$ cat src/rtl/rv_ctrl_pkg.sv
`default_nettype none
// ============================================================================
// Module      : rv_ctrl_pkg
// Description : Shared encodings for the RV32I multi-cycle control unit.
// Revision    : 1.0 - initial release
// ============================================================================
package rv_ctrl_pkg;

    localparam logic [6:0] c_op_r      = 7'b0110011;
    localparam logic [6:0] c_op_i      = 7'b0010011;
    localparam logic [6:0] c_op_load   = 7'b0000011;
    localparam logic [6:0] c_op_store  = 7'b0100011;
    localparam logic [6:0] c_op_branch = 7'b1100011;
    localparam logic [6:0] c_op_jal    = 7'b1101111;
    localparam logic [6:0] c_op_jalr   = 7'b1100111;
    localparam logic [6:0] c_op_lui    = 7'b0110111;
    localparam logic [6:0] c_op_auipc  = 7'b0010111;

    localparam logic [3:0] c_alu_add  = 4'b0000;
    localparam logic [3:0] c_alu_sub  = 4'b0001;
    localparam logic [3:0] c_alu_and  = 4'b0010;
    localparam logic [3:0] c_alu_or   = 4'b0011;
    localparam logic [3:0] c_alu_xor  = 4'b0100;
    localparam logic [3:0] c_alu_sll  = 4'b0101;
    localparam logic [3:0] c_alu_srl  = 4'b0110;
    localparam logic [3:0] c_alu_sra  = 4'b0111;
    localparam logic [3:0] c_alu_slt  = 4'b1000;
    localparam logic [3:0] c_alu_sltu = 4'b1001;

    localparam logic [2:0] c_st_fetch  = 3'd0;
    localparam logic [2:0] c_st_decode = 3'd1;
    localparam logic [2:0] c_st_exec   = 3'd2;
    localparam logic [2:0] c_st_mem    = 3'd3;
    localparam logic [2:0] c_st_wb     = 3'd4;
    localparam logic [2:0] c_st_trap   = 3'd5;

    localparam logic [1:0] c_pc_plus4  = 2'd0;
    localparam logic [1:0] c_pc_target = 2'd1;
    localparam logic [1:0] c_pc_alu    = 2'd2;

    localparam logic [1:0] c_wb_alu    = 2'd0;
    localparam logic [1:0] c_wb_mem    = 2'd1;
    localparam logic [1:0] c_wb_pc4    = 2'd2;

    localparam logic [1:0] c_a_rs1     = 2'd0;
    localparam logic [1:0] c_a_pc      = 2'd1;
    localparam logic [1:0] c_a_zero    = 2'd2;
    localparam logic [1:0] c_b_rs2     = 2'd0;
    localparam logic [1:0] c_b_imm     = 2'd1;

    typedef enum logic [1:0] {
        ALU_CLS_ADD    = 2'd0,
        ALU_CLS_R      = 2'd1,
        ALU_CLS_I      = 2'd2,
        ALU_CLS_BRANCH = 2'd3
    } alu_class_e;

    function automatic logic is_supported(input logic [6:0] op);
        case (op)
            c_op_r, c_op_i, c_op_load, c_op_store, c_op_branch,
            c_op_jal, c_op_jalr, c_op_lui, c_op_auipc: is_supported = 1'b1;
            default:                                   is_supported = 1'b0;
        endcase
    endfunction

endpackage
`default_nettype wire

$ cat src/rtl/multicycle_control_fsm_if.sv
`default_nettype none
// ============================================================================
// Module      : multicycle_control_fsm_if
// Description : Variable-latency memory handshake shared by fetch and load/store.
// Revision    : 1.0 - initial release
// ============================================================================
interface multicycle_control_fsm_if;
    logic mem_req;
    logic mem_is_instr;
    logic mem_we;
    logic mem_ready;

    modport master (output mem_req, output mem_is_instr, output mem_we, input  mem_ready);
    modport slave  (input  mem_req, input  mem_is_instr, input  mem_we, output mem_ready);
endinterface
`default_nettype wire

$ cat src/rtl/alu_decoder.sv
`default_nettype none
// ============================================================================
// Module      : alu_decoder
// Description : Maps instruction class and funct fields to the ALU operation.
// Revision    : 1.0 - initial release
// ============================================================================
module alu_decoder
    import rv_ctrl_pkg::*;
(
    input  alu_class_e i_class,
    input  logic [2:0] i_funct3,
    input  logic       i_funct7_5,
    output logic [3:0] o_alu_control
);

    always_comb begin
        o_alu_control = c_alu_add;
        case (i_class)
            ALU_CLS_R, ALU_CLS_I: begin
                case (i_funct3)
                    // Immediate bit 30 is just data for ADDI, so only R-type may select SUB.
                    3'b000:  o_alu_control = (i_class == ALU_CLS_R && i_funct7_5) ? c_alu_sub : c_alu_add;
                    3'b001:  o_alu_control = c_alu_sll;
                    3'b010:  o_alu_control = c_alu_slt;
                    3'b011:  o_alu_control = c_alu_sltu;
                    3'b100:  o_alu_control = c_alu_xor;
                    3'b101:  o_alu_control = i_funct7_5 ? c_alu_sra : c_alu_srl;
                    3'b110:  o_alu_control = c_alu_or;
                    default: o_alu_control = c_alu_and;
                endcase
            end
            ALU_CLS_BRANCH: begin
                case (i_funct3[2:1])
                    2'b10:   o_alu_control = c_alu_slt;
                    2'b11:   o_alu_control = c_alu_sltu;
                    default: o_alu_control = c_alu_sub;
                endcase
            end
            default: o_alu_control = c_alu_add;
        endcase
    end

endmodule
`default_nettype wire

$ cat src/rtl/multicycle_control_fsm.sv
`default_nettype none
// ============================================================================
// Module      : multicycle_control_fsm
// Description : FETCH/DECODE/EXEC/MEM/WB sequencer for the RV32I datapath.
// Revision    : 1.0 - initial release
// ============================================================================
module multicycle_control_fsm
    import rv_ctrl_pkg::*;
#(
    parameter int WAIT_LIMIT = 255,
    parameter int CNT_W      = 32
) (
    input  logic                  clock,
    input  logic                  reset,
    input  logic [6:0]            opcode,
    input  logic [2:0]            funct3,
    input  logic                  funct7_5,
    input  logic                  alu_zero,
    input  logic                  alu_lsb,
    multicycle_control_fsm_if.master mem,
    output logic                  ir_write,
    output logic                  pc_write,
    output logic [1:0]            pc_src,
    output logic                  reg_write,
    output logic [1:0]            alu_src_a,
    output logic [1:0]            alu_src_b,
    output logic [3:0]            alu_control,
    output logic [1:0]            wb_sel,
    output logic [2:0]            state,
    output logic                  illegal,
    output logic                  bus_error,
    output logic                  retire,
    output logic [CNT_W-1:0]      instret
);

    localparam int WAIT_W = (WAIT_LIMIT < 2) ? 1 : $clog2(WAIT_LIMIT + 1);

    logic [2:0]        r_state;
    logic              r_illegal;
    logic              r_bus_error;
    logic [CNT_W-1:0]  r_instret;
    logic [WAIT_W-1:0] r_wait;

    logic [2:0]  w_next;
    logic        w_mem_req, w_mem_is_instr, w_mem_we;
    logic        w_set_illegal, w_set_bus_error;
    logic        w_timeout, w_taken, w_branch_ok;
    logic [1:0]  w_a, w_b;
    logic [3:0]  w_alu;
    alu_class_e  w_class;

    always_comb begin
        case (opcode)
            c_op_r:      w_class = ALU_CLS_R;
            c_op_i:      w_class = ALU_CLS_I;
            c_op_branch: w_class = ALU_CLS_BRANCH;
            default:     w_class = ALU_CLS_ADD;
        endcase
    end

    alu_decoder u_alu_decoder (
        .i_class       (w_class),
        .i_funct3      (funct3),
        .i_funct7_5    (funct7_5),
        .o_alu_control (w_alu)
    );

    // Operand selections stay stable from EXEC through WB since the ALU result is not registered.
    always_comb begin
        w_a = c_a_rs1;
        w_b = c_b_rs2;
        case (opcode)
            c_op_i, c_op_load, c_op_store, c_op_jalr: w_b = c_b_imm;
            c_op_lui:   begin w_a = c_a_zero; w_b = c_b_imm; end
            c_op_auipc: begin w_a = c_a_pc;   w_b = c_b_imm; end
            default:    ;
        endcase
    end

    always_comb begin
        case (funct3)
            3'b000:         w_taken = alu_zero;
            3'b001:         w_taken = !alu_zero;
            3'b100, 3'b110: w_taken = alu_lsb;
            3'b101, 3'b111: w_taken = !alu_lsb;
            default:        w_taken = 1'b0;
        endcase
    end

    assign w_branch_ok = (funct3 != 3'b010) && (funct3 != 3'b011);
    assign w_timeout   = (r_wait == WAIT_W'(WAIT_LIMIT)) && !mem.mem_ready;

    always_comb begin
        w_next          = r_state;
        w_mem_req       = 1'b0;
        w_mem_is_instr  = 1'b0;
        w_mem_we        = 1'b0;
        ir_write        = 1'b0;
        pc_write        = 1'b0;
        pc_src          = c_pc_plus4;
        reg_write       = 1'b0;
        alu_src_a       = c_a_rs1;
        alu_src_b       = c_b_rs2;
        alu_control     = c_alu_add;
        wb_sel          = c_wb_alu;
        retire          = 1'b0;
        w_set_illegal   = 1'b0;
        w_set_bus_error = 1'b0;
        if (reset) begin
            if (r_state == c_st_exec || r_state == c_st_mem || r_state == c_st_wb) begin
                alu_src_a   = w_a;
                alu_src_b   = w_b;
                alu_control = w_alu;
            end
            case (r_state)
                c_st_fetch: begin
                    w_mem_req      = 1'b1;
                    w_mem_is_instr = 1'b1;
                    if (mem.mem_ready) begin
                        ir_write = 1'b1;
                        pc_write = 1'b1;
                        w_next   = c_st_decode;
                    end else if (w_timeout) begin
                        w_set_bus_error = 1'b1;
                        w_next          = c_st_trap;
                    end
                end
                c_st_decode: begin
                    w_set_illegal = !is_supported(opcode);
                    w_next        = is_supported(opcode) ? c_st_exec : c_st_trap;
                end
                c_st_exec: begin
                    case (opcode)
                        c_op_load, c_op_store: w_next = c_st_mem;
                        c_op_branch: begin
                            if (w_branch_ok) begin
                                pc_write = w_taken;
                                pc_src   = w_taken ? c_pc_target : c_pc_plus4;
                                retire   = 1'b1;
                                w_next   = c_st_fetch;
                            end else begin
                                w_set_illegal = 1'b1;
                                w_next        = c_st_trap;
                            end
                        end
                        c_op_jal:  begin pc_write = 1'b1; pc_src = c_pc_target; w_next = c_st_wb; end
                        c_op_jalr: begin pc_write = 1'b1; pc_src = c_pc_alu;    w_next = c_st_wb; end
                        default:   w_next = c_st_wb;
                    endcase
                end
                c_st_mem: begin
                    w_mem_req = 1'b1;
                    w_mem_we  = (opcode == c_op_store);
                    if (mem.mem_ready) begin
                        retire = (opcode == c_op_store);
                        w_next = (opcode == c_op_store) ? c_st_fetch : c_st_wb;
                    end else if (w_timeout) begin
                        w_set_bus_error = 1'b1;
                        w_next          = c_st_trap;
                    end
                end
                c_st_wb: begin
                    reg_write = 1'b1;
                    retire    = 1'b1;
                    case (opcode)
                        c_op_load:           wb_sel = c_wb_mem;
                        c_op_jal, c_op_jalr: wb_sel = c_wb_pc4;
                        default:             wb_sel = c_wb_alu;
                    endcase
                    w_next = c_st_fetch;
                end
                c_st_trap: w_next = c_st_trap;
                default:   w_next = c_st_fetch;
            endcase
        end
    end

    always_ff @(posedge clock) begin
        if (!reset) begin
            r_state     <= c_st_fetch;
            r_illegal   <= 1'b0;
            r_bus_error <= 1'b0;
            r_instret   <= '0;
            r_wait      <= '0;
        end else begin
            r_state <= w_next;
            if (w_set_illegal)   r_illegal   <= 1'b1;
            if (w_set_bus_error) r_bus_error <= 1'b1;
            if (retire)          r_instret   <= r_instret + CNT_W'(1);
            // Any cycle without an outstanding wait, including leaving FETCH/MEM, restarts the count.
            if (w_mem_req && !mem.mem_ready) r_wait <= r_wait + WAIT_W'(1);
            else                             r_wait <= '0;
        end
    end

    assign mem.mem_req      = w_mem_req;
    assign mem.mem_is_instr = w_mem_is_instr;
    assign mem.mem_we       = w_mem_we;
    assign state            = r_state;
    assign illegal          = r_illegal;
    assign bus_error        = r_bus_error;
    assign instret          = r_instret;

endmodule
`default_nettype wire

$ cat src/flat_wrapper.sv
// flat-port wrapper written by rule: the top's interface ports become plain ports
module multicycle_control_fsm_flat import rv_ctrl_pkg::*;
#(
    parameter int WAIT_LIMIT = 255,
    parameter int CNT_W      = 32
)
  (clock, reset, opcode, funct3, funct7_5, alu_zero, alu_lsb, ir_write, pc_write, pc_src, reg_write, alu_src_a, alu_src_b, alu_control, wb_sel, state, illegal, bus_error, retire, instret, mem_mem_req, mem_mem_is_instr, mem_mem_we, mem_mem_ready);
  multicycle_control_fsm_if mem_i ();
  input  logic clock;
  input  logic reset;
  input  logic [6:0] opcode;
  input  logic [2:0] funct3;
  input  logic funct7_5;
  input  logic alu_zero;
  input  logic alu_lsb;
  output logic ir_write;
  output logic pc_write;
  output logic [1:0] pc_src;
  output logic reg_write;
  output logic [1:0] alu_src_a;
  output logic [1:0] alu_src_b;
  output logic [3:0] alu_control;
  output logic [1:0] wb_sel;
  output logic [2:0] state;
  output logic illegal;
  output logic bus_error;
  output logic retire;
  output logic [CNT_W-1:0] instret;
  output wire logic [$bits(mem_i.mem_req)-1:0] mem_mem_req;
  output wire logic [$bits(mem_i.mem_is_instr)-1:0] mem_mem_is_instr;
  output wire logic [$bits(mem_i.mem_we)-1:0] mem_mem_we;
  input wire logic [$bits(mem_i.mem_ready)-1:0] mem_mem_ready;
  assign mem_mem_req = mem_i.mem_req;
  assign mem_mem_is_instr = mem_i.mem_is_instr;
  assign mem_mem_we = mem_i.mem_we;
  assign mem_i.mem_ready = mem_mem_ready;
  multicycle_control_fsm #(.WAIT_LIMIT(WAIT_LIMIT), .CNT_W(CNT_W)) u_core (.clock(clock), .reset(reset), .opcode(opcode), .funct3(funct3), .funct7_5(funct7_5), .alu_zero(alu_zero), .alu_lsb(alu_lsb), .mem(mem_i), .ir_write(ir_write), .pc_write(pc_write), .pc_src(pc_src), .reg_write(reg_write), .alu_src_a(alu_src_a), .alu_src_b(alu_src_b), .alu_control(alu_control), .wb_sel(wb_sel), .state(state), .illegal(illegal), .bus_error(bus_error), .retire(retire), .instret(instret));
endmodule
$ cat config.mk
export PLATFORM = asap7
export DESIGN_NAME = multicycle_control_fsm_flat
export DESIGN_NICKNAME = d
export VERILOG_FILES = /design/src/rtl/rv_ctrl_pkg.sv /design/src/rtl/multicycle_control_fsm_if.sv /design/src/rtl/alu_decoder.sv /design/src/rtl/multicycle_control_fsm.sv /design/src/flat_wrapper.sv
export SDC_FILE = /design/constraint.sdc
export NUM_CORES = 1
export LEC_CHECK = 0
export ABC_AREA = 1
export BUFFER_PORTS_ARGS = -buffer_cell BUFx2_ASAP7_75t_R
export CORE_MARGIN = 1
export CORE_UTILIZATION = 40
export CORNER = TC
export DETAILED_ROUTE_END_ITERATION = 12
export PLACE_DENSITY = 0.65
export RECOVER_POWER = 100
export SLEW_MARGIN = 10
export SYNTH_ARGS = -nofsm -noshare
export SYNTH_HDL_FRONTEND = slang
export SYNTH_HIERARCHICAL = 1
export SYNTH_MINIMUM_KEEP_SIZE = 0
export SYNTH_SLANG_ARGS = --single-unit
$ cat constraint.sdc
# times in ps, capacitances in fF
create_clock -name clock -period 340 [get_ports clock]
set_input_delay 17 -clock clock [delete_from_list [all_inputs] [get_ports clock]]
set_output_delay 17 -clock clock [all_outputs]
set_load 0.5 [all_outputs]
======== After elaboration in Yosys (flattened, before gate mapping) ========
Cells that the tools add are included.
cells by class
  multiplexer cells ....................... 62
  add/sub/neg operators ................... 2
  reductions and logical operators ........ 21
  eq/ne operators ......................... 29
operators by type and width
  operator                 number
  $add A32 B1 Y32 const B  1
  $mux W1                  32
  $pmux W4 S7              1
  $eq A7 B6 Y1 const B     3
  $eq A7 B7 Y1 const B     3
  $eq A3 B3 Y1 const B     6
  $mux W3                  6
  $mux W2                  8
  $pmux W4 S2              2
  $pmux W3 S5              1
  $eq A7 B5 Y1 const B     2
  $eq A3 B2 Y1 const B     4
  $pmux W2 S3              2
  $reduce_or A2 Y1         6
  $reduce_or A9 Y1         1
  $add A8 B1 Y8 const B    1
  $eq A2 B2 Y1 const B     4
  $eq A8 B8 Y1 const B     1
  $mux W4                  2
  $pmux W2 S2              2
  $eq A7 B2 Y1 const B     1
  $eq A3 B1 Y1 const B     2
  $logic_not A3 Y1         2
  $ne A3 B2 Y1 const B     2
  10 further kinds         19
storage, ports and cells
  word-level logic and storage cells ...... 119
  register bits after elaboration ......... 45
  output and inout bits ................... 56

======== Depth between registers and ports, before layout ========
Gate-level depths: netlist of the first run.
  depth after elaboration ................. 9
  mapped depth ............................ 11
  mapped depth without buffers ............ 10

======== Hierarchy ========
Netlist of the first run, hierarchy kept.
modules (own cells, without submodules)
  module                  cells each  times used  area each (um2)
  multicycle_control_fsm  390         1           45.300
  alu_decoder             21          1           2.070

======== Least setup slack after synthesis of the first run ========
Ideal clock, no wire load.
  path type ............................... register to register
  start ................................... register u_core.r_state[2] (netlist: u_core/state[2])
  end ..................................... register u_core.r_instret[24] (netlist: u_core/instret[24])
  period minus slack after synthesis ...... 293.3 ps
  slack ................................... 46.7 ps
  data arrival time ....................... 273.0 ps
  stages on the path, launching flop included .. 11
  data required time ...................... 319.7 ps
  path through ............................ DFFHQNx1 INVx6 NOR2x2 NAND2x2 NOR2x1 AOI21x1 AOI21x1 BUFx6f NAND3x1 OAI21x1 NOR2x2
on the way
  word-level cells in the longest chain between the ends .. 3
  elaborated cells between the ends (all ways) .. 5
  classes of those cells .................. 3 x eq/ne; 2 x mux
ends and longest elaborated chain
  item                                          line                           RTL
  start: declaration                            multicycle_control_fsm.sv:38   logic [2:0] r_state;
  start signal: assignment                      multicycle_control_fsm.sv:180  r_state <= c_st_fetch;
  start signal: assignment                      multicycle_control_fsm.sv:186  r_state <= w_next;
  $eq A3 B3 Y1 or $eq A3 B2 Y1 (tied branches)  multicycle_control_fsm.sv:115  case (r_state)
  $pmux W1 S3 *                                 multicycle_control_fsm.sv:115
  $mux W1 *                                     multicycle_control_fsm.sv:109  if (reset) begin
  end signal: assignment                        multicycle_control_fsm.sv:189  if (retire) r_instret <= r_instret + CNT_W'(1);
  end: declaration                              multicycle_control_fsm.sv:41   logic [CNT_W-1:0] r_instret;
Every way passes the cells marked *; elsewhere a longest branch is shown, timed or not.
A chain may end at the register's enable or synchronous reset.

======== Final worst setup path of the first run ========
  start ................................... register u_core.r_state[2] (netlist: u_core/state[2])
  end ..................................... output port retire
on the way
  word-level cells in the longest chain between the ends .. 3
  elaborated cells between the ends (all ways) .. 5
  classes of those cells .................. 3 x eq/ne; 2 x mux
ends and longest elaborated chain
  item                                          line                           RTL
  $eq A3 B3 Y1 or $eq A3 B2 Y1 (tied branches)  multicycle_control_fsm.sv:115
  $pmux W1 S3 *                                 multicycle_control_fsm.sv:115
  $mux W1 *                                     multicycle_control_fsm.sv:109
  end: declaration                              flat_wrapper.sv:27             output logic retire;
Marked as above.

==> results.tsv, run 1 <==
stage	metric	value	unit
critical_path	worst setup path startpoint	u_core/state[2]$_SDFF_PN0_	
critical_path	CP max stage cell	DFFHQNx1	
layout	share of cells above drive strength 1	31.7	%
power_and_ir_drop	worst vdd ir	4.94	mV
timing	clk_skew	4.79	ps
cts	Clk Latency, worst-skew pair	58	ps
critical_path	most used cell, CP	AOI21x1	
critical_path	worst path cell trace	INVx6 > NOR2x2 > NAND2x2 > NOR2x1 > AOI21x1 > AOI21x1 > BUFx6f > BUFx2	
route	DRT Wirelength	931	um
grt	largest net degree at the start of global routing	25	
placed_design	Post-DP HPWL	764	um
worst_hold_path	worst min path class	in2reg	
critical_path	WP buf/inv	3	
power_and_ir_drop	Cell Pwr Density	7620	nW/um^2
synth	Seq/Total Area, Yosys	27.7	%
synth	Synth area leaders	DFFHQNx1 28%, NAND2x1 8.3%, NOR2x1 8.3%	
cts	CTS buffer count	5	
layout	final instance area	55.6	sq um
critical_path	biggest cell delay along the critical path	77	ps
power_and_ir_drop	Pwr Total	424	uW
synth	cell count after synthesis	411	
placed_design	# port buffers	70	
critical_path	CP Capture Type	output port	
layout	synthesis-to-finish area growth	17.4	%
timing	final hold viol count	0	
die	Row Count	40	
route	initial DRC count	40	
critical_path	delay-heaviest family, CP	flip-flops	
timing	Slew Viols, Final	0	
synth	leading area contributor after synthesis	DFFHQNx1	
critical_path	WP data required	323	ps
route	Post-route DRC	0	
die	Die Span Y	12.9	um
die	Die Area	166	sq um
grt	vias in the first global route	3486	
grt	first-pass GRT wire length	1540	um
die	die width	12.9	um
placed_design	Final Wtd Congestion	0.546	
die	IO Pins	72	
timing	worst hold slack	11.9	ps
synth	Post-Syn Nets	427	
worst_hold_path	hold path cells	4	
critical_path	R2R depth	9	
synth	Top FF cell, synth	DFFHQNx1	
route	routed wl M4	77	um
grt	total global routing track utilization	7.00	%
critical_path	CP Depth	8	
route	M3 wire len	466	um
run	MaxCap Viol Count	0	
cts	Clock Pin Slew Worst Setup and Hold Paths	26	ps
cts	htree depth	2	
synth	top-area cell type share of the netlist area	27.7	%
route	post-route ant nets	0	
route	vias per cell	6.09	
timing	setup TNS	0	ps
cts	deepest clock path buffer count	2	
critical_path	CP Class	reg2out	
synth	synth warn	34	
cts	TritonCTS clock tree	built	
synth	Syn Area/Cell	0.115	sq um
route	drt first pass iters	2	
critical_path	Reg-to-Reg Start	u_core/instret[1]$_SDFFE_PN0P_	
timing	Max Freq	3110	MHz
route	M2 wire length	363	um
cts	Clock Tree Root	BUFx4	
timing	max_slew headroom	71.9	%
timing	worst slew pin tran	89.9	ps
power_and_ir_drop	Leak	51.2	nW
layout	Fillers	635	
timing	unrepaired setup endpoints after global routing	no	
timing	Tcrit/Tclk final	94.7	%
layout	n_diodes	0	
synth	Async S/R FF share, synth	0	%
grt	grt total ovfl	0	
timing	setup violators final	0	
critical_path	startpoint types	flip-flop	
placed_design	Placed Area	54.3	sq um
cts	clk sinks	45	
critical_path	CP Max Fanout	11	
route	routed vias	3447	
layout	nets	501	
die	Core Region	117	sq um
route	DR top layer	M5	
die	initial core utilization	40.4	%
synth	Seq cells post-synth	45	
worst_hold_path	hold wc startpoint	mem_mem_ready	
synth	Distinct cells, synth	37	
synth	post-synthesis instance area	47.4	sq um
timing	Final min period	322	ps
run_status	status	finished, final reports clean	
route	WL/cell	1.64	um
critical_path	CP arrival	305	ps
[cells in the mapped netlist, types with 2 or more instances]
master / count
INVx1: 56
DFFHQNx1: 45
NAND2x1: 45
NOR2x1: 45
AND3x1: 35
AOI21x1: 26
AND2x2: 25
OAI21x1: 18
AO21x1: 15
INVx2: 12
NAND3x1: 12
OA21x2: 11
OR3x1: 9
NOR2x2: 8
AND4x1: 6
NAND2x2: 6
BUFx2: 5
XOR2x2: 4
AO21x2: 3
NAND3x2: 3
OR4x1: 3
AND2x4: 2
AOI211x1: 2
OR2x2: 2
[tightest hold or removal path, stage by stage]
cell and delay [ps]:
BUFx2 17, INVx1 20, NAND3x1 21, AOI21x1 11
[power breakdown]
group	switching, mW	total (mW)	internal, mW
combinational	0.0636	0.106	0.0421
clock	0.0542	0.142	0.0880
sequential	0.00890	0.176	0.167
[routing by layer]
layer,up-vias,global-route usage [%]
M1,1463,-
M2,1820,14.6
M3,127,14.9
M4,37,2.88
M5,0,1.47
M6,0,0
M7,-,0
[through the flow]
step | utilization [%] | cells | setup slack (ps)
2_1_floorplan | - | 411 | 46.7
3_3_place_gp | 46.3 | 557 | 34.1
3_5_place_dp | 46.3 | 557 | 26.2
4_1_cts | 47.6 | 565 | 5.78
5_1_grt | 47.4 | 566 | 5.70
6_report | 47.4 | 566 | 18.2
[final cells by class]
type / instances / area, sq um / share of cell area, %
multi-input combinational: 286 / 29.6 / 53.3
inverter: 70 / 3.25 / 5.85
tie: 1 / 0.0437 / 0.0787
clock buffer: 8 / 1.46 / 2.62
timing repair buffer: 76 / 5.74 / 10.3
tap: 80 / 2.33 / 4.20
sequential: 45 / 13.1 / 23.6
[cell families (layout without fill, tap and decap cells)]
family | after synthesis | after routing | synth area share (%)
compound gates | 80 | 80 | 18.7
other cells | 1 | 1 | 0.0923
xor+xnor | 4 | 4 | 1.35
buf+inv | 79 | 154 | 9.26
flops | 45 | 45 | 27.7
simple gates | 202 | 202 | 42.8
[state kept, by name (all words and copies together), names as in the netlist]
signal            flops
u_core/bus_error      1
u_core/instret       32
u_core/illegal        1
u_core/state          3
u_core/r_wait         8
[what timing repair did]
item | in CTS | in global routing
setup endpoints to repair | 0 | 1
gates resized for setup | 0 | 2
setup buffers | 0 | 1
hold buffers | 0 | 0
[worst paths after layout]
check                                    endpoint  slack, ps
setup / recovery                           retire         18
hold / removal         u_core/state[1]$_SDFF_PN0_         12
setup reg to reg  u_core/instret[27]$_SDFFE_PN0P_         24
hold reg to reg   u_core/instret[16]$_SDFFE_PN0P_         53
[layout by cell type, fill, tap and decap left out]
| master | n |
|---|---|
| AND2x2 | 25 |
| AND2x4 | 2 |
| AND3x1 | 35 |
| AND4x1 | 6 |
| AO21x1 | 15 |
| AO21x2 | 3 |
| AO221x1 | 1 |
| AO22x1 | 1 |
| AO32x1 | 1 |
| AOI211x1 | 2 |
| AOI21x1 | 26 |
| AOI22x1 | 1 |
| BUFx2 | 71 |
| BUFx24 | 2 |
| BUFx3 | 4 |
| BUFx4 | 5 |
| BUFx6f | 2 |
| DFFHQNx1 | 44 |
| DFFHQNx2 | 1 |
| INVx1 | 63 |
| INVx2 | 5 |
| INVx4 | 1 |
| INVx6 | 1 |
| NAND2x1 | 47 |
| NAND2x2 | 4 |
| NAND3x1 | 12 |
| NAND3x2 | 3 |
| NOR2x1 | 46 |
| NOR2x2 | 7 |
| NOR3x1 | 1 |
| OA211x2 | 1 |
| OA21x2 | 11 |
| OAI21x1 | 18 |
| OR2x2 | 2 |
| OR3x1 | 9 |
| OR4x1 | 3 |
| TIELOx1 | 1 |
| XOR2x2 | 4 |
No activity file was read; power rests on OpenSTA's default activity.
==> run 2, diff against run 1 <==
ABC_AREA = not set   (was 1)
PLACE_DENSITY = 0.66   (was 0.65)
SETUP_SLACK_MARGIN = 50.0   (was not set)
==> run 2 against run 1 <==
Routed wire length grew 0.75%; register-to-register slack is essentially flat; worst setup slack gained 5.6 ps; highest routed layer unchanged; synthesized area shrank 8.7%; worst hold slack lost 2.2 ps; combinational power shrank 58%; critical path depth shrank 1.
==> results.tsv, run 2 <==
stage	metric	value	unit	change
layout	commonest non-fill, non-tap cells in the layout	111 x BUFx2, 56 x INVx1, 44 x DFFHQNx1, 37 x AND3x1, 34 x OR3x1		
critical_path	CP Class	reg2reg		
timing	worst slew pin tran	80.4	ps	-9.52 ps
power_and_ir_drop	Leak	55.2	nW	+7.9%
synth	synth warn	34		unchanged
layout	Fillers	588		-7.4%
die	Row Count	38		-5.0%
cts	Clk Latency, worst-skew pair	56	ps	-3 ps
worst_hold_path	worst min path class	in2reg		
route	vias per cell	6.55		+7.6%
timing	Slew Viols, Final	0		unchanged
critical_path	startpoint types	flip-flop		
critical_path	R2R Setup Slk	24	ps	about the same
power_and_ir_drop	Pwr Total	306	uW	-28%
run	MaxCap Viol Count	0		unchanged
synth	Syn Area/Cell	0.116	sq um	+0.36%
route	M3 wire len	438	um	-6.0%
synth	post-synthesis instance area	43.3	sq um	-8.7%
die	die width	12.4	um	-3.7%
route	initial DRC count	80		+100%
route	routed vias	3676		+6.6%
grt	largest net degree at the start of global routing	34		+36%
route	routed wl M4	88	um	+14%
run_status	status	finished, final reports clean		
layout	area of the multi-input gates	26.3	sq um	-11%
cts	clk sinks	45		unchanged
placed_design	Post-DP HPWL	699	um	-8.6%
synth	Seq/Total Area, Yosys	30.3	%	+2.6 points
grt	total global routing track utilization	7.39	%	+0.39 points
grt	vias in the first global route	3425		-1.7%
route	drt first pass iters	2		unchanged
cts	deepest clock path buffer count	2		unchanged
timing	clk_skew	5.54	ps	+0.746 ps
die	initial core utilization	40.7	%	+0.26 points
synth	Post-synth top cells	57 x INVx1, 45 x DFFHQNx1, 39 x AND3x1		
route	WL/cell	1.67	um	+1.6%
timing	Final min period	316	ps	-5.63 ps
grt	first-pass GRT wire length	1520	um	-1.2%
timing	unrepaired setup endpoints after global routing	yes		
synth	leading area contributor after synthesis	DFFHQNx1		
cts	Clock Pin Slew Worst Setup and Hold Paths	42	ps	+17 ps
synth	Top FF cell, synth	DFFHQNx1		
die	Die Area	154	sq um	-7.4%
placed_design	# port buffers	70		unchanged
timing	final hold viol count	0		unchanged
route	post-route ant nets	0		unchanged
route	Post-route DRC	0		unchanged
grt	grt total ovfl	0		unchanged
synth	Post-Syn Nets	390		-8.7%
synth	Distinct cells, synth	40		+8.1%
placed_design	Final Wtd Congestion	0.529		-3.1%
synth	Seq cells post-synth	45		unchanged
layout	share of cells above drive strength 1	44.1	%	+12 points
cts	htree depth	2		unchanged
critical_path	CP arrival	360	ps	+55 ps
power_and_ir_drop	Cell Pwr Density	5640	nW/um^2	-26%
timing	Tcrit/Tclk final	93.0	%	-1.7 points
timing	setup violators final	0		unchanged
timing	max_slew headroom	74.9	%	+3.0 points
die	Die Span Y	12.4	um	-3.7%
synth	cell count after synthesis	374		-9.0%
critical_path	WP data required	383	ps	+60 ps
route	DRT Wirelength	938	um	+0.75%
critical_path	CP Max Fanout	7		-4
timing	Max Freq	3160	MHz	+1.8%
cts	CTS buffer count	5		unchanged
layout	number of flip-flops in the largest register	32		unchanged
layout	commonest non-fill, non-tap cell in the layout	BUFx2		
synth	Async S/R FF share, synth	0	%	unchanged
layout	synthesis-to-finish area growth	25.4	%	
die	Core Region	106	sq um	-9.3%
layout	Reg area	13.1	sq um	unchanged
cts	Clock Tree Root	BUFx2		
layout	n_diodes	0		unchanged
route	M2 wire length	381	um	+5.0%
cts	TritonCTS clock tree	built		
layout	Post-Route Utilization	51.0	%	+3.5 points
synth	top-count cell post-synth	INVx1		
critical_path	CP Capture Type	flip-flop		
power_and_ir_drop	worst vdd ir	2.79	mV	-44%
synth	Synth area leaders	DFFHQNx1 30%, AND3x1 7.9%, OR3x1 6.9%		
synth	top-area cell type share of the netlist area	30.3	%	+2.6 points
die	IO Pins	72		unchanged
layout	nets	501		unchanged
## run 2: cell types whose count changed after synthesis, sizes merged, moves of 11 or more
cell   previous run  this run
NOR2             53        15
NAND2            51        14
OR4               3        14
AOI21            26         3
NAND3            15         1
OR3               9        35
INV              70        57
## run 2: kinds of logic after synthesis
group | after synthesis | synth area share [%]
AND/OR/NAND/NOR | 174 | 37.2
buffers and inverters | 74 | 9.64
AO/OA/AOI/OAI | 69 | 18.7
flip-flops | 45 | 30.3
XOR/XNOR | 11 | 4.08
other | 1 | 0.101
## run 2: final cells by class
type                            instances  share of cell area [%]
Inverter                               57                    4.62
Tie cell                                1                  0.0806
Clock buffer                            7                    1.69
Timing Repair Buffer                  121                    16.9
Tap cell                               76                    4.09
Multi-Input combinational cell        254                    48.4
Sequential cell                        45                    24.2
## run 2: where the power goes
part	internal [mW]	switching, mW	total, mW
logic	0.0222	0.0227	0.0449
registers	0.158	0.00255	0.160
clock network	0.0495	0.0512	0.101
total	0.230	0.0765	0.306
## run 2: per-stage QoR
stage | TNS, ps | setup WS [ps] | hold WS, ps | instance area, sq um | instances
final | 0 | 23.8 | 9.65 | 54.2 | 561
after global routing | 0 | 13.9 | 7.46 | 54.2 | 561
after CTS | 0 | 29.1 | 7.37 | 54.2 | 554
after detailed placement | 0 | 10.6 | 58.5 | 50.5 | 521
after global placement | 0 | 14.1 | 60.1 | 50.5 | 521
after floorplan | -50.5 | -8.55 | 33.4 | 43.4 | 374
## run 2: timing repair
item	4_1_cts	5_1_grt
pin swaps	9	21
setup buffers	24	6
setup endpoints to repair	37	36
hold buffers	2	0
hold endpoints to repair	4	0
resized for setup	10	12
gates cloned	0	1
## run 2: path summary, 6_finish.rpt
check	startpoint	to	cells after the start
setup / recovery	u_core/instret[8]$_SDFFE_PN0P_	u_core/instret[25]$_SDFFE_PN0P_	7
setup reg to reg	u_core/instret[8]$_SDFFE_PN0P_	u_core/instret[25]$_SDFFE_PN0P_	7
hold reg to reg	u_core/bus_error$_SDFFE_PN0P_	u_core/bus_error$_SDFFE_PN0P_	2
hold / removal	reset	u_core/state[1]$_SDFF_PN0_	3
## run 2: worst max-delay path, cell delays in order (launching register included)
cell and delay, ps:
DFFHQNx1 62, OR3x1 35, OR5x1 57, OR3x2 45, AO211x2 30, BUFx2 29
OAI21x1 15, AND3x2 28
## run 2: routing by layer
layer / vias up / share of wire [%] / track usage [%]
M4: 33 / 9.4 / 2.79
M2: 1942 / 41 / 17.1
M7: - / 0 / 0
M1: 1513 / - / -
M6: 0 / 0 / 0
M5: 0 / 3.2 / 1.85
M3: 188 / 47 / 14.4
==> run 3, diff against run 2 <==
SYNTH_HIERARCHICAL = not set   (was 1)
SYNTH_MINIMUM_KEEP_SIZE = not set   (was 0)
==> run 3 against run 2 <==
Core utilization grew 1.4 points; routed wire length grew 11%; clock skew increased by 0.61 ps; largest cell class unchanged; global-route usage is 0.85 points higher; flip-flop and latch count did not move; cell count increased by 1.4%; highest routed layer unchanged; via count rose by 5.7%; synthesized cell count shrank 0.53%.
==> results.tsv, run 3 <==
stage	metric	value	unit	change
synth	Top FF cell, synth	DFFHQNx1		
timing	Tcrit/Tclk final	95.1	%	+2.1 points
die	IO Pins	72		unchanged
die	Die Area	153	sq um	-0.71%
synth	synth warn	1		-97%
layout	Fillers	573		-2.6%
synth	Synth area leaders	DFFHQNx1 31%, AND3x1 7.7%, INVx1 5.4%		
synth	Post-Syn Nets	388		-0.51%
route	vias per cell	6.83		+4.3%
layout	share of cells above drive strength 1	43.2	%	-0.92 points
route	M3 wire len	523	um	+19%
route	routed wl M4	93	um	+5.7%
cts	htree depth	2		unchanged
grt	vias in the first global route	3654		+6.7%
power_and_ir_drop	Leak	57.9	nW	+4.8%
synth	Seq cells post-synth	45		unchanged
worst_hold_path	worst min path class	in2reg		
critical_path	CP max stage cell	DFFHQNx2		
timing	setup TNS	0	ps	unchanged
grt	grt total ovfl	0		unchanged
layout	commonest non-fill, non-tap cell in the layout	BUFx2		
critical_path	CP Max Fanout	4		-3
cts	clk sinks	45		unchanged
cts	Clock Pin Slew Worst Setup and Hold Paths	46	ps	+3 ps
timing	max_slew headroom	76.1	%	+1.3 points
route	drt first pass iters	4		+2
critical_path	CP Capture Type	output port		
route	WL/cell	1.83	um	+9.5%
run_status	status	finished, final reports clean		
die	Die Span Y	12.4	um	-0.35%
critical_path	startpoint types	flip-flop		
run	MaxCap Viol Count	0		unchanged
critical_path	CP arrival	306	ps	-53 ps
grt	first-pass GRT wire length	1670	um	+10%
route	initial DRC count	71		-11%
cts	Clock Tree Root	BUFx2		
critical_path	most used cell, CP	BUFx2		
power_and_ir_drop	Cell Pwr Density	5720	nW/um^2	+1.3%
die	initial core utilization	40.5	%	-0.13 points
critical_path	worst path cell trace	BUFx2 > BUFx2 > AND2x4 > OA21x2 > AND2x2 > OA211x2 > BUFx2		
layout	nets	508		+1.4%
placed_design	Post-DP HPWL	745	um	+6.6%
timing	setup violators final	0		unchanged
power_and_ir_drop	worst vdd ir	2.58	mV	-7.6%
timing	clk_skew	6.15	ps	+0.611 ps
synth	cell count after synthesis	372		-0.53%
critical_path	CP Class	reg2out		
critical_path	biggest cell delay along the critical path	70	ps	+8 ps
power_and_ir_drop	switching share of total power	28.0	%	+3.0 points
cts	CTS buffer count	5		unchanged
placed_design	# port buffers	70		unchanged
layout	commonest non-fill, non-tap cells in the layout	101 x BUFx2, 53 x INVx1, 44 x DFFHQNx1, 37 x AND3x1, 25 x OR3x1		
synth	top-count cell post-synth	INVx1		
critical_path	WP data required	323	ps	-60 ps
route	post-route ant nets	0		unchanged
die	Core Region	106	sq um	-0.52%
route	M2 wire length	389	um	+2.1%
power_and_ir_drop	sequential power share	51.2	%	-1.2 points
route	Post-route DRC	0		unchanged
synth	leading area contributor after synthesis	DFFHQNx1		
timing	unrepaired setup endpoints after global routing	yes		
cts	TritonCTS clock tree	built		
power_and_ir_drop	Pwr Total	317	uW	+3.4%
power_and_ir_drop	clock share of power	28.1	%	-4.8 points
power_and_ir_drop	combinational share of power	20.7	%	+6.0 points
synth	post-synthesis instance area	42.9	sq um	-0.84%
power_and_ir_drop	Internal	228	uW	-0.67%
timing	final hold viol count	0		unchanged
route	routed vias	3887		+5.7%
synth	Distinct cells, synth	36		-10%
timing	worst slew pin tran	76.3	ps	-4.01 ps
power_and_ir_drop	Psw	88.5	uW	+16%
die	Row Count	38		unchanged
placed_design	Final Wtd Congestion	0.598		+13%
cts	deepest clock path buffer count	2		unchanged
synth	Post-synth top cells	53 x INVx1, 45 x DFFHQNx1, 38 x AND3x1		
layout	n_diodes	0		unchanged
timing	Slew Viols, Final	0		unchanged
grt	largest net degree at the start of global routing	25		-26%
cts	Clk Latency, worst-skew pair	58	ps	+2 ps
synth	Seq/Total Area, Yosys	30.6	%	+0.26 points
layout	synthesis-to-finish area growth	29.1	%	
timing	Final min period	323	ps	+6.98 ps
timing	Max Freq	3090	MHz	-2.2%
synth	Syn Area/Cell	0.115	sq um	-0.31%
synth	top-area cell type share of the netlist area	30.6	%	+0.26 points
route	DRT Wirelength	1040	um	+11%
synth	Async S/R FF share, synth	0	%	unchanged
grt	total global routing track utilization	8.24	%	+0.85 points
layout	number of flip-flops in the largest register	32		unchanged
die	die width	12.4	um	-0.35%
==> run 3: cell types whose count changed in the layout (fill, tap and decap cells not counted), sizes merged, moves of 5 or more <==
cell   previous run  this run
AND4             12         6
OAI21            13         7
BUF             128       133
AO21             19        26
AND3             45        38
AOI21             3        10
OR3              35        26
OA21             11        17
==> run 3: cell families after synthesis <==
| logic type | Yosys count | share of synthesized area, % |
|---|---|---|
| buf+inv | 69 | 8.46 |
| compound gates | 81 | 20.8 |
| flops | 45 | 30.6 |
| other cells | 1 | 0.102 |
| xor+xnor | 7 | 2.62 |
| simple gates | 169 | 37.4 |
==> run 3: critical path, delay by kind of cell, from the launching register on <==
| family | cells | cell delay [ps] |
|---|---|---|
| AOI/OAI and AO/OA | 2 | 62 |
| buffers and inverters | 3 | 72 |
| DFF | 1 | 70 |
| and+or+nand+nor | 2 | 43 |
==> run 3: per-stage QoR <==
stage	setup slack (ps)	hold slack [ps]	cell area, sq um	std cells	utilization [%]
floorplan	11.1	34.2	42.9	372	-
global placement	25.7	58.7	50.5	520	47.7
detailed placement	22.5	59.6	50.5	520	47.7
CTS	25.9	5.47	55.6	563	52.5
global route	8.66	4.21	55.4	569	52.3
finish	16.8	6.23	55.4	569	52.3
==> run 3: path summary, 6_finish.rpt <==
path	from	end	slack [ps]	depth (start not counted)
setup / recovery	u_core.state[2]$_SDFF_PN0_	alu_control[1]	17	7
hold / removal	reset	u_core.instret[30]$_SDFFE_PN0P_	6	3
setup reg to reg	u_core.state[0]$_SDFF_PN0_	u_core.instret[12]$_SDFFE_PN0P_	19	8
hold reg to reg	u_core.r_wait[6]$_SDFF_PN0_	u_core.r_wait[6]$_SDFF_PN0_	64	2
==> run 3: power groups by stage <==
stage	Clock (mW)	Sequential, mW	Combinational (mW)
CTS	0.0899	0.162	0.0653
global placement	0	0.170	0.0507
global route	0.0945	0.162	0.0684
detailed placement	0	0.170	0.0509
finish	0.0890	0.162	0.0656
floorplan	0	0.168	0.0370
==> run 3: cell type report <==
| type | instances | area (sq um) | area share (%) |
|---|---|---|---|
| Clock inverter | 1 | 0.102 | 0.184 |
| Inverter | 54 | 2.39 | 4.32 |
| Tie cell | 1 | 0.0437 | 0.0790 |
| Multi-Input combinational cell | 259 | 26.7 | 48.2 |
| Clock buffer | 7 | 0.685 | 1.24 |
| Sequential cell | 45 | 13.1 | 23.7 |
| Timing Repair Buffer | 126 | 10.1 | 18.2 |
| Tap cell | 76 | 2.22 | 4.00 |
==> run 3: timing repair <==
action | CTS | global route
endpoints found under the hold margin | 10 | 0
setup buffers | 30 | 6
hold buffers | 2 | 0
endpoints found under the setup margin | 40 | 41
pin swaps | 22 | 11
cloned | 3 | 0
resized for setup | 33 | 10
==> run 3: per-layer routing <==
layer | part of all wire [%] | GRT usage, %
M5 | 3.5 | 2.55
M3 | 50 | 17.2
M6 | 0 | 0
M2 | 37 | 17.5
M7 | 0 | 0
M4 | 8.9 | 2.80
